===== config.mk =====
export PLATFORM = ihp-sg13g2
export DESIGN_NAME = id_ex_stage
export DESIGN_NICKNAME = d
export VERILOG_FILES = /design/src/rtl/cpu_pkg.sv /design/src/rtl/fwd_mux.sv /design/src/rtl/id_ex_stage.sv
export SDC_FILE = /design/constraint.sdc
export NUM_CORES = 1
export LEC_CHECK = 0
export ABC_AREA = 1
export BUFFER_PORTS_ARGS = -buffer_cell sg13g2_buf_2
export CAP_MARGIN = 10
export CORE_UTILIZATION = 30
export CTS_CLUSTER_SIZE = 6
export DETAILED_ROUTE_END_ITERATION = 8
export GPL_TIMING_DRIVEN = 0
export PLACE_DENSITY = 0.55
export SYNTH_ARGS = -nofsm -noshare
export SYNTH_HDL_FRONTEND = slang
export SYNTH_SLANG_ARGS = --single-unit

===== constraint.sdc =====
create_clock -name clk -period 2.3 [get_ports clk]
set_clock_uncertainty 0.1 [all_clocks]
set_input_delay 0.23 -clock clk [delete_from_list [all_inputs] [get_ports clk]]
set_output_delay 0.23 -clock clk [all_outputs]
set_load 0.03 [all_outputs]

===== src/rtl/cpu_pkg.sv =====
// Shared CPU definitions: datapath widths and the ALU opcode encoding used by
// decode, the ID/EX stage and the execute-stage ALU.
package cpu_pkg;

  localparam int unsigned CpuXlen  = 32;
  localparam int unsigned CpuRegAw = 5;

  typedef enum logic [3:0] {
    AluAnd  = 4'b0000,
    AluOr   = 4'b0001,
    AluAdd  = 4'b0010,
    AluSll  = 4'b0011,
    AluMul  = 4'b0100,
    AluMulh = 4'b0101,
    AluSub  = 4'b0110,
    AluXor  = 4'b1000,
    AluSrl  = 4'b1010,
    AluSra  = 4'b1011
  } alu_op_e;

endpackage


===== src/rtl/fwd_mux.sv =====
// Operand forwarding mux for one register source: MEM beats WB, x0 never forwards.
// Forwarding is only built when ID_EX_FWD_EN is defined; otherwise the register-file value passes.
module fwd_mux #(
  parameter int unsigned XLEN   = 32,
  parameter int unsigned REG_AW = 5
) (
  input  logic [REG_AW-1:0] rs,
  input  logic [XLEN-1:0]   rs_data,
  input  logic              mem_we,
  input  logic [REG_AW-1:0] mem_rd,
  input  logic [XLEN-1:0]   mem_data,
  input  logic              wb_we,
  input  logic [REG_AW-1:0] wb_rd,
  input  logic [XLEN-1:0]   wb_data,
  output logic [XLEN-1:0]   value
);

`ifdef ID_EX_FWD_EN
  logic rs_nonzero;
  logic mem_hit;
  logic wb_hit;

  assign rs_nonzero = (rs != '0);
  assign mem_hit    = mem_we && (mem_rd == rs) && rs_nonzero;
  assign wb_hit     = wb_we && (wb_rd == rs) && rs_nonzero;

  always_comb begin
    value = rs_data;
    if (mem_hit) begin
      value = mem_data;
    end else if (wb_hit) begin
      value = wb_data;
    end
  end
`else
  // Ports stay for a uniform interface; the hazard unit stalls on every RAW instead.
  logic unused_fwd;
  assign unused_fwd = ^{rs, mem_we, mem_rd, mem_data, wb_we, wb_rd, wb_data};
  assign value      = rs_data;
`endif

endmodule


===== src/rtl/id_ex_stage.sv =====
// ID/EX pipeline register: resolves operands (optionally forwarded, ID_EX_FWD_EN),
// selects ALU sources and holds them for execute under valid/ready with flush.
module id_ex_stage
  import cpu_pkg::*;
#(
  parameter int unsigned XLEN   = CpuXlen,
  parameter int unsigned REG_AW = CpuRegAw
) (
  input  logic              clk,
  input  logic              rst,
  input  logic              in_valid,
  output logic              in_ready,
  input  logic [XLEN-1:0]   in_pc,
  input  logic [XLEN-1:0]   in_rs1_data,
  input  logic [XLEN-1:0]   in_rs2_data,
  input  logic [XLEN-1:0]   in_imm,
  input  logic [REG_AW-1:0] in_rs1,
  input  logic [REG_AW-1:0] in_rs2,
  input  logic [REG_AW-1:0] in_rd,
  input  logic [3:0]        in_alu_ctrl,
  input  logic              in_a_sel_pc,
  input  logic              in_b_sel_imm,
  input  logic              in_reg_write,
  input  logic              mem_fwd_we,
  input  logic [REG_AW-1:0] mem_fwd_rd,
  input  logic [XLEN-1:0]   mem_fwd_data,
  input  logic              wb_fwd_we,
  input  logic [REG_AW-1:0] wb_fwd_rd,
  input  logic [XLEN-1:0]   wb_fwd_data,
  input  logic              flush,
  output logic              ex_valid,
  input  logic              ex_ready,
  output logic [XLEN-1:0]   ex_a,
  output logic [XLEN-1:0]   ex_b,
  output logic [3:0]        ex_alu_ctrl,
  output logic [XLEN-1:0]   ex_store_data,
  output logic [REG_AW-1:0] ex_rd,
  output logic              ex_reg_write
);

  logic [XLEN-1:0] fwd_rs1;
  logic [XLEN-1:0] fwd_rs2;
  logic            accept;

  logic              valid_d, valid_q;
  logic [XLEN-1:0]   a_d, a_q;
  logic [XLEN-1:0]   b_d, b_q;
  logic [XLEN-1:0]   store_d, store_q;
  logic [3:0]        ctrl_d, ctrl_q;
  logic [REG_AW-1:0] rd_d, rd_q;
  logic              rw_d, rw_q;

  fwd_mux #(
    .XLEN   (XLEN),
    .REG_AW (REG_AW)
  ) u_fwd_rs1 (
    .rs       (in_rs1),
    .rs_data  (in_rs1_data),
    .mem_we   (mem_fwd_we),
    .mem_rd   (mem_fwd_rd),
    .mem_data (mem_fwd_data),
    .wb_we    (wb_fwd_we),
    .wb_rd    (wb_fwd_rd),
    .wb_data  (wb_fwd_data),
    .value    (fwd_rs1)
  );

  fwd_mux #(
    .XLEN   (XLEN),
    .REG_AW (REG_AW)
  ) u_fwd_rs2 (
    .rs       (in_rs2),
    .rs_data  (in_rs2_data),
    .mem_we   (mem_fwd_we),
    .mem_rd   (mem_fwd_rd),
    .mem_data (mem_fwd_data),
    .wb_we    (wb_fwd_we),
    .wb_rd    (wb_fwd_rd),
    .wb_data  (wb_fwd_data),
    .value    (fwd_rs2)
  );

  // rst term keeps decode unblocked while the valid bit is being cleared.
  assign in_ready = rst || !valid_q || ex_ready;
  assign accept   = in_valid && in_ready && !flush;

  always_comb begin
    valid_d = valid_q;
    a_d     = a_q;
    b_d     = b_q;
    store_d = store_q;
    ctrl_d  = ctrl_q;
    rd_d    = rd_q;
    rw_d    = rw_q;

    // Flush kills both the held entry and the same-cycle input.
    if (flush) begin
      valid_d = 1'b0;
    end else if (accept) begin
      valid_d = 1'b1;
    end else if (ex_ready) begin
      valid_d = 1'b0;
    end

    // Payload only moves on accept; drain and flush leave it untouched.
    if (accept) begin
      a_d     = in_a_sel_pc ? in_pc : fwd_rs1;
      b_d     = in_b_sel_imm ? in_imm : fwd_rs2;
      store_d = fwd_rs2;
      ctrl_d  = in_alu_ctrl;
      rd_d    = in_rd;
      rw_d    = in_reg_write && (in_rd != '0);
    end
  end

  always_ff @(posedge clk) begin
    if (rst) begin
      valid_q <= 1'b0;
      a_q     <= '0;
      b_q     <= '0;
      store_q <= '0;
      ctrl_q  <= 4'b0000;
      rd_q    <= '0;
      rw_q    <= 1'b0;
    end else begin
      valid_q <= valid_d;
      a_q     <= a_d;
      b_q     <= b_d;
      store_q <= store_d;
      ctrl_q  <= ctrl_d;
      rd_q    <= rd_d;
      rw_q    <= rw_d;
    end
  end

  assign ex_valid      = valid_q;
  assign ex_a          = a_q;
  assign ex_b          = b_q;
  assign ex_store_data = store_q;
  assign ex_alu_ctrl   = ctrl_q;
  assign ex_rd         = rd_q;
  assign ex_reg_write  = rw_q;

endmodule


---- After elaboration in Yosys (flattened, before gate mapping) ----
Cells that the tools add are included.
operators by class
  muxes and demuxes ....................... 4
  reductions and logical operators ........ 10
operators by type and width
  operator            number
  32-bit two-way mux  2
  5-bit nonzero test  1
  1-bit logical AND   3
  1-bit logical NOT   2
  1-bit logical OR    2
  1-bit two-way mux   2
  2-bit nonzero test  1
  2-bit OR reduction  1
word-level totals
  logic and storage cells ................. 21
  register bits after elaboration ......... 107
  output and inout bits ................... 108
  input bits .............................. 231

---- Depth between registers and ports, before layout ----
Gate-level depths: netlist of run 1.
  depth after elaboration ................. 6
  gate-level depth with buffers ........... 9
  depth with buffers taken out ............ 7

---- Cells and area by module ----
From an unflattened synthesis of run 1, not the netlist that was laid out.
unflattened totals
  cell total of the unflattened synthesis .. 821
  area total of the unflattened synthesis .. 11,102.3 µm²
by module, submodules not included
  module       instances  cells an instance  area an instance (µm²)  sequential area each (µm²)
  id_ex_stage  1          757                10,637.8                5,241.8
  fwd_mux      2          32                 232.2                   0.0

---- Worst setup path after synthesis of run 1 ----
OpenSTA, ideal clock, no wires.
  path kind ............................... reg-to-reg
  start ................................... register valid_q, in the netlist ex_valid
  end ..................................... register a_q[10], in the netlist ex_a[10]
  data required time ...................... 2.082 ns
  path buffers ............................ 3
  slack ................................... 1.284 ns
  clock period less this slack ............ 1.016 ns
  arrival time ............................ 0.799 ns
  library setup time ...................... 0.118 ns
  cell stages (with the launch flop) ...... 9
  cell sequence ........................... dfrbpq_1 nand2_1 buf_8 nand2_2 buf_8 buf_8 nand2b_1 nand2_1 nor2b_1
on the way
  longest elaborated chain between the ends .. 5
ends and longest elaborated chain
  element                         RTL line            source
  start, declared                 id_ex_stage.sv:45   logic valid_d, valid_q;
  start signal, assigned          id_ex_stage.sv:126  valid_q <= valid_d;
  1-bit logical NOT               id_ex_stage.sv:84   assign in_ready = rst || !valid_q || ex_ready;
  1-bit logical OR (2 in a row)   id_ex_stage.sv:84
  net in_ready                    id_ex_stage.sv:12   output logic in_ready,
  1-bit logical AND (2 in a row)  id_ex_stage.sv:85   assign accept = in_valid && in_ready && !flush;
  end signal, assigned            id_ex_stage.sv:119  a_q <= '0;
  end signal, assigned            id_ex_stage.sv:127  a_q <= a_d;
  end, declared                   id_ex_stage.sv:46   logic [XLEN-1:0] a_d, a_q;
The timed path passes the listed nets, and every way through them passes these cells.
A chain may end at the register's enable or synchronous reset.

---- Worst setup path in the final report of run 1 ----
  start ................................... input port flush
  end ..................................... register a_q[0], in the netlist ex_a[0]
on the way
  longest elaborated chain between the ends .. 2
ends and longest elaborated chain
  element            RTL line           source
  start, declared    id_ex_stage.sv:30  input logic flush,
  1-bit logical NOT  id_ex_stage.sv:85
  1-bit logical AND  id_ex_stage.sv:85
Every way passes these cells.

==> impl_metrics.toml, run 1 <==
[run_status]
status = "finished with violations"
violations = "max-fanout violations"

[worst_setup_path]
required_ns = 2.39
cp_max_fo = 8
crit_type = "input port to flip-flop"
crit_path_start_kind = "input port"
r2r-end = "ex_a[0]$_SDFFE_PP0P_"
end_kind = "flip-flop"
crit_arrival_ns = 1.95
rr_worst_depth = 8
r2r_slack_ns = 0.67
timing.rr.start = "ex_valid$_SDFFE_PP0P_"

[hold_path]
hp-start = "in_reg_write"
hold-path-endpoint = "ex_reg_write$_SDFFE_PP0P_"
hold_path.class = "input port to flip-flop"
whs_path_depth = 3

[grt]
grt_pass1_wl_um = 44100
overflow = 0
grt.total_usage_pct = 7.90
antenna_found_initial = 0
grt_pass1_vias = 6122
grt_max_degree = 17

[yosys]
muxShareOfSynthArea_pct = 0
syn_area_mm2 = 0.0107
synth_comb_area_leader = "simple AND/OR/NAND/NOR gates"
synth.distinct_cells = 21
synth-simple-area-share_pct = 36.2
yosysMostFrequentCell = "nand2_1"
synth_xor_area_share_pct = 0
synth_top_area_share_pct = 49.2
yosysWarnings = 1
synthTopCellsByCount = "nand2_1, nor2_1, dfrbpq_1"
synth_compound_area_share_pct = 5.75
syn_area_per_cell_um2 = 14.1
synthCells = 757
synth-seq-area-share_pct = 49.2
synth_area_leaders = "dfrbpq_1, nand2_1, nor2_1, a21oi_1, nor2b_1"
ys.flop_type = "dfrbpq_1"
synth_top_area_cell = "dfrbpq_1"
synth-seq-cells = 107

[sta]
rsz0062_at_grt = "no"
clock.fmax_ghz = 0.537
drv_fanout = 1
relSlewSlack_pct = 81.1
fin_hold_ws_ns = 0.0244
timing_hold_violations_final = 0
period_needed_ns = 1.86
maxSlewViolCount = 0
tns_ns = 0
setup_violations = 0
tightest_slew_ns = 0.474
finalCritPeriodShare_pct = 81.0

[final_layout]
drive_gt1_share_pct = 26.9
nNetsFinal = 1413
syn_to_final_growth_pct = 39.3
antennaDiodeCount = 0

[clocking]
clk_path_buf_depth = 2
postCtsResizedCells = 0
clock_latency_ns = 0.30
cts_root_buf = "buf_8"
postCtsSetupBuffers = 0
clkTransAtPathRegs_ns = 0.03
hold_buffers = 2
clock-sinks = 107
cts-htree-levels = 4
cts_made_buffers = 17
cts_tree = "done"

[pwr]
switchingPower_mw = 0.993
power.total_mw = 5.00
p_int_mw = 4.00
ir_worst_vdd_mv = 18.4
power_frac_comb_pct = 13.6
sequentialPowerShare_pct = 54.0
switching_share_pct = 19.9
p_clk_share_pct = 32.4
leakagePower_nw = 1320
powerDensity_mw_per_mm2 = 336

[die]
die_h_um = 224
rows = 49
die_w_um = 224
coreArea_mm2 = 0.0349
dieArea_mm2 = 0.0500
start_util_pct = 30.6
tap_cells = 0
num_io_pins = 339

[drt]
post-route-drc-count = 0
num_vias = 5648
drt_iter0_markers = 162
avgRoutedWirePerCell_um = 24.9
viasPerCell = 4.77
dr.pass1.iters = 4
routed_wl_um = 29500
postRouteAntennaNets = 0

[place]
gp_congestion = 0.596
dp_hpwl_um = 24800
port_buffers = 250

[job]
drv_cap = 0
## state kept, by name (all words and copies together), names as in the netlist
register	flops
ex_reg_write	1
ex_b	32
ex_rd	5
ex_alu_ctrl	4
ex_store_data	32
ex_a	32
ex_valid	1
## per-layer routing
layer / routed length, µm / track usage (%) / vias to the layer above
Metal5: 7 / 0 / -
Metal4: 228 / 0 / 3
Metal3: 14200 / 13.6 / 35
Metal2: 15100 / 18.5 / 2476
Metal1: - / - / 3134
## cells in the final DEF, fill, tap and decap left out, types with 16 or more instances in the layout
master,Yosys,final
nand2_1,205,205
buf_16,0,16
nor2_1,181,181
dfrbpq_1,107,107
buf_1,10,58
nor2b_1,64,64
nand2b_1,26,26
a21oi_1,66,66
tiehi,1,107
inv_1,35,40
buf_8,19,20
buf_2,16,266
## worst max-delay path by stage
stage / start / endpoint / slack, ns
floorplan: ex_valid$_SDFFE_PP0P_ / ex_a[10]$_SDFFE_PP0P_ / 1.28
global placement: rst / ex_store_data[27]$_SDFFE_PP0P_ / 1.12
detailed placement: flush / ex_a[0]$_SDFFE_PP0P_ / 0.44
CTS: flush / ex_a[0]$_SDFFE_PP0P_ / 0.38
global route: flush / ex_a[0]$_SDFFE_PP0P_ / 0.29
finish: flush / ex_a[0]$_SDFFE_PP0P_ / 0.44
## cells by family after synthesis
| group | Yosys count |
|---|---|
| other | 1 |
| AOI/OAI and AO/OA | 67 |
| buffers and inverters | 87 |
| and+or+nand+nor | 495 |
| DFF | 107 |
## critical path: stages
cell and delay [ns]:
dlygate4sd3_1 0.36, buf_2 0.09, inv_4 0.02, nand2_2 0.06
a21oi_2 0.08, buf_8 0.10, buf_8 0.08, buf_1 0.38
buf_8 0.18, buf_1 0.18, nand2_1 0.10, nor2b_1 0.08
## power by group through the flow
stage / clock network [mW] / registers (mW) / logic (mW)
after floorplan: 0 / 2.82 / 0.294
after global placement: 0 / 2.72 / 0.660
after detailed placement: 0 / 2.72 / 0.685
after CTS: 1.67 / 2.70 / 0.690
after global routing: 1.73 / 2.71 / 0.754
final: 1.62 / 2.70 / 0.681
## layout make-up
| class | count | area (µm²) |
|---|---|---|
| Timing Repair Buffer | 300 | 2650 |
| Buffer | 49 | 724 |
| Fill cell | 2279 | 20000 |
| Inverter | 38 | 220 |
| Tie cell | 107 | 777 |
| Multi-Input combinational cell | 562 | 4470 |
| Clock buffer | 17 | 749 |
| Sequential cell | 107 | 5240 |
| Clock inverter | 5 | 27.2 |
## through the flow
| stage | setup slack, ns | std cells | area (µm²) | util (%) |
|---|---|---|---|---|
| 6_report | 0.437 | 1185 | 14900 | 42.6 |
| 5_1_grt | 0.286 | 1185 | 14900 | 42.6 |
| 4_1_cts | 0.382 | 1185 | 14900 | 42.6 |
| 3_5_place_dp | 0.442 | 1161 | 14000 | 40.3 |
| 3_3_place_gp | 1.12 | 1113 | 13700 | 39.3 |
| 2_1_floorplan | 1.28 | 863 | 11400 | - |
No activity file was read; power rests on OpenSTA's default activity.
==> run 2, diff against run 1 <==
Clock period 2.3 ns to 1.9 ns, I/O delays scaled along.
==> run 2 against run 1 <==
  * The run still ends with max-fanout violations unresolved
  * Sequential power up 21%
  * Combinational power increased by 21%
  * Via count up 0.11%
  * Global-route usage hardly changed
  * Clock power grew 20%
  * First-iteration DRC count is 13% higher
  * Cell count hardly changed
  * Die area stayed put
  * Sequential cell count did not move
  * Sequential share of layout area is essentially flat
  * Critical endpoint unchanged
  * Register-to-register slack got worse by 0.20 ns
==> impl_metrics.toml, run 2 (synthesized netlist as in run 1, its figures left out) <==
[hold_path]
whs_path_depth = 5
hold-path-endpoint = "ex_store_data[0]$_SDFFE_PP0P_"
hold_path.class = "input port to flip-flop"
hp-start = "in_rs2_data[0]"

[worst_setup_path]
r2r-end = "ex_a[0]$_SDFFE_PP0P_"
crit_type = "input port to flip-flop"
cp_max_fo = 8
rr_worst_depth = 8
crit_path_start_kind = "input port"
end_kind = "flip-flop"
required_ns = 1.99
crit_top_cell = "buf_8"
critPathMaxStageDelay_ns = 0.36
r2r_slack_ns = 0.47
slowest_stage = "dlygate4sd3_1"
critical_path.cell_chain = "dlygate4sd3_1 > buf_2 > inv_4 > nand2_2 > a21oi_2 > buf_8 > buf_8 > buf_2 > buf_8 > buf_1 > nand2_1 > nor2b_1"
crit_arrival_ns = 1.72
timing.rr.start = "ex_valid$_SDFFE_PP0P_"

[sta]
rsz0062_at_grt = "no"
period_needed_ns = 1.63
tightest_slew_ns = 0.242
timing_hold_violations_final = 0
setup_violations = 0
maxSlewViolCount = 0
finalCritPeriodShare_pct = 85.9
drv_fanout = 1
relSlewSlack_pct = 90.3
tns_ns = 0
clock.fmax_ghz = 0.613

[final_layout]
final_cell_mix = "buf_2, nand2_1, nor2_1, dfrbpq_1, tiehi"
syn_to_final_growth_pct = 39.5
drive_gt1_share_pct = 27.0
design_area_mm2 = 0.0149
mostFrequentLayoutCell = "buf_2"
nNetsFinal = 1414
antennaDiodeCount = 0

[drt]
viasPerCell = 4.77
avgRoutedWirePerCell_um = 24.9
wl_metal2_um = 15100
metal3WireLength_um = 14200
num_vias = 5654
routed_wl_um = 29500
postRouteAntennaNets = 0
drt_iter0_markers = 183
post-route-drc-count = 0
dr.pass1.iters = 4
wl_metal4_um = 301

[die]
rows = 49
dieArea_mm2 = 0.0500
tap_cells = 0
num_io_pins = 339
start_util_pct = 30.6
die_h_um = 224
die_w_um = 224
coreArea_mm2 = 0.0349

[place]
gp_congestion = 0.596
dp_hpwl_um = 24800
port_buffers = 250
placed_area_mm2 = 0.0140

[grt]
overflow = 0
gr-usage-metal3_pct = 13.6
grt.total_usage_pct = 7.90
grt.busiest_layer = "Metal2"
grt_max_degree = 17
antenna_found_initial = 0
grt_use_metal4_pct = 0
grt_pass1_wl_um = 44200
gr-usage-metal2_pct = 18.5
grt_pass1_vias = 6132

[clocking]
cts_tree = "done"
clock_latency_ns = 0.30
cts_root_buf = "buf_8"
clkTransAtPathRegs_ns = 0.03
cts_made_buffers = 17
cts-htree-levels = 4
clk_path_buf_depth = 2
clock-sinks = 107

[run_status]
status = "finished with violations"
violations = "max-fanout violations"

[job]
drv_cap = 0

[pwr]
ir_worst_vdd_mv = 22.2
leakagePower_nw = 1320
powerDensity_mw_per_mm2 = 406
==> run 2: cell type report <==
class	count	area, µm²
clock inverters	5	27.2
tie cells	107	777
clock buffers	17	749
plain buffers	49	724
flip-flops and latches	107	5240
repair buffers	301	2670
fillers	2280	20000
multi-input cells	562	4470
inverters	38	220
==> run 2: worst max-delay path by stage <==
stage                     startpoint                              to  slack, ns  cells after the start
6_report                       flush            ex_a[0]$_SDFFE_PP0P_       0.27                     12
5_1_grt                        flush            ex_a[0]$_SDFFE_PP0P_       0.16                     12
4_1_cts                        flush            ex_a[0]$_SDFFE_PP0P_       0.02                     12
3_5_place_dp                   flush            ex_a[0]$_SDFFE_PP0P_       0.08                     11
3_3_place_gp                     rst  ex_store_data[27]$_SDFFE_PP0P_       0.76                      6
2_1_floorplan  ex_valid$_SDFFE_PP0P_           ex_a[10]$_SDFFE_PP0P_       0.88                      8
==> run 2: through the flow <==
stage	util, %	power [mW]	hold slack [ns]	cells	setup WS (ns)
after floorplan	-	3.77	0.148	863	0.884
after global placement	39.3	4.09	0.196	1113	0.756
after detailed placement	40.3	4.13	0.199	1161	0.0823
after CTS	42.7	6.12	0.00667	1186	0.0217
after global routing	42.7	6.29	0.00950	1186	0.155
final	42.7	6.05	0.0286	1186	0.269
==> run 2: timing repair <==
item | CTS | global route
setup buffers | 0 | 0
hold buffers | 3 | 0
hold endpoints to repair | 2 | 0
endpoints found under the setup margin | 0 | 60
gates resized for setup | 0 | 1
==> run 2: worst max-delay path, delay by kind of cell <==
family	cells	cell delay (ns)
AO/OA/AOI/OAI	1	0.08
buffers and inverters	8	1.19
AND/OR/NAND/NOR	3	0.24
==> run 2: per-layer routing <==
metal | vias to the layer above | part of all wire [%]
Metal3 | 30 | 48
Metal2 | 2489 | 51
Metal1 | 3135 | -
Metal4 | 0 | 1.0
Metal5 | - | 0
==> run 2: report_power, final <==
group          total [mW]  switching (mW)  internal [mW]
logic               0.825           0.471          0.353
registers            3.27          0.0448           3.22
clock network        1.95           0.683           1.27
total                6.05            1.20           4.84
==> run 3, diff against run 2 <==
Settings changed: CAP_MARGIN 10 to unset, CORE_ASPECT_RATIO set to 0.6, HOLD_SLACK_MARGIN set to 0.05.
==> run 3 against run 2 <==
  * The run still ends with max-fanout violations unresolved
  * Hold slack better by 0.042 ns
  * Fmax rose by 0.30%
  * Global-route usage hardly changed
  * Register-to-register slack got worse by 0.20 ns
  * Design area is 6.9% higher
  * Count of clock-buffer cells in the layout unchanged
  * Setup slack gained 0.0048 ns
  * Core utilization rose by 2.9 points
  * Routed wire length grew 2.6%
  * Sequential share of layout area down 2.3 points
  * Sequential cell count stayed put
  * Non-clock buffer count up 63
==> impl_metrics.toml, run 3 (synthesized netlist as in run 1, its figures left out) <==
[run_status]
status = "finished with violations"
violations = "max-fanout violations"

[sta]
setup_violations = 0
rsz0062_at_grt = "no"
tns_ns = 0
relSlewSlack_pct = 81.2
clock.fmax_ghz = 0.615
maxSlewViolCount = 0
period_needed_ns = 1.63
fin_hold_ws_ns = 0.0702
drv_fanout = 1
finalCritPeriodShare_pct = 85.6
tightest_slew_ns = 0.472
timing_hold_violations_final = 0

[grt]
grt.total_usage_pct = 7.90
overflow = 0
grt_max_degree = 17
grt_pass1_wl_um = 45000
grt_pass1_vias = 6292
antenna_found_initial = 0

[final_layout]
final_cell_mix = "buf_2, nand2_1, nor2_1, dfrbpq_1, tiehi"
antennaDiodeCount = 0
design_area_mm2 = 0.0159
nNetsFinal = 1477
n_fill_cell = 2204
drive_gt1_share_pct = 25.5
syn_to_final_growth_pct = 49.1
mostFrequentLayoutCell = "buf_2"

[drt]
routed_wl_um = 30300
drt_iter0_markers = 180
post-route-drc-count = 0
dr.pass1.iters = 4
postRouteAntennaNets = 0
num_vias = 5757
avgRoutedWirePerCell_um = 24.3
viasPerCell = 4.61

[die]
die_w_um = 278
num_io_pins = 339
dieArea_mm2 = 0.0504
tap_cells = 0
rows = 38
die_h_um = 181
start_util_pct = 30.6
coreArea_mm2 = 0.0349

[clocking]
clkTransAtPathRegs_ns = 0.03
clock-sinks = 107
cts_tree = "done"
cts_made_buffers = 17
postCtsResizedCells = 0
clk_path_buf_depth = 2
clock_latency_ns = 0.30
cts_root_buf = "buf_8"
postCtsSetupBuffers = 0
hold_buffers = 66
cts-htree-levels = 4

[worst_setup_path]
required_ns = 1.97
cp_max_fo = 8
crit_path_start_kind = "flip-flop"
crit_type = "flip-flop to flip-flop"
rr_worst_depth = 8
end_kind = "flip-flop"
crit_arrival_ns = 1.69

[job]
drv_cap = 0

[pwr]
powerDensity_mw_per_mm2 = 385
leakagePower_nw = 1280
switching_share_pct = 19.8
switchingPower_mw = 1.21
p_clk_share_pct = 31.9
power.total_mw = 6.13
power_frac_comb_pct = 14.8
sequentialPowerShare_pct = 53.3
p_int_mw = 4.91
ir_worst_vdd_mv = 8.56

[place]
port_buffers = 250
placed_area_mm2 = 0.0140
dp_hpwl_um = 24600
gp_congestion = 0.552

[hold_path]
hold_path.class = "input port to flip-flop"
whs_path_depth = 5
-- run 3: final timing paths --
kind / startpoint / slack [ns] / endpoint
worst max-delay path: ex_valid$_SDFFE_PP0P_ / 0.27 / ex_b[25]$_SDFFE_PP0P_
worst min-delay path: in_rs2_data[31] / 0.07 / ex_store_data[31]$_SDFFE_PP0P_
worst max register to register: ex_valid$_SDFFE_PP0P_ / 0.27 / ex_b[25]$_SDFFE_PP0P_
worst min register to register: ex_store_data[28]$_SDFFE_PP0P_ / 0.21 / ex_store_data[28]$_SDFFE_PP0P_
-- run 3: layout make-up --
type                            count  area [µm²]  share of cell area (%)
Sequential cell                   107        5240                    33.0
Multi-Input combinational cell    562        4470                    28.1
Timing Repair Buffer              364        3690                    23.2
Tie cell                          107         777                    4.88
Clock buffer                       17         749                    4.71
Buffer                             49         724                    4.55
Inverter                           38         220                    1.38
Clock inverter                      5        27.2                   0.171
-- run 3: metal layers --
metal   up-vias  track usage [%]  wire, µm
Metal2     2463             18.7     16300
Metal3       32             13.4     13900
Metal1     3260                -         -
Metal4        2                0       166
Metal5        -                0        11
-- run 3: stage by stage --
stage | utilization, % | setup slack (ns) | instances
3_5_place_dp | 40.3 | 0.0829 | 1161
2_1_floorplan | - | 0.884 | 863
6_report | 45.6 | 0.274 | 1249
4_1_cts | 45.6 | 0.184 | 1249
3_3_place_gp | 39.3 | 0.735 | 1113
5_1_grt | 45.6 | 0.100 | 1249
-- run 3: critical path, cell delays in order (launching register included) --
cell      delay (ns)
dfrbpq_1        0.21
a21oi_2         0.10
buf_8           0.10
buf_8           0.08
buf_1           0.38
buf_8           0.18
buf_1           0.19
nor2_1          0.07
nor2_1          0.09
-- run 3: power by group through the flow --
stage	Clock, mW	Sequential, mW	Combinational [mW]
2_1_floorplan	0	3.42	0.356
3_3_place_gp	0	3.29	0.800
3_5_place_dp	0	3.30	0.828
4_1_cts	2.02	3.27	0.915
5_1_grt	2.11	3.28	0.998
6_report	1.96	3.27	0.904
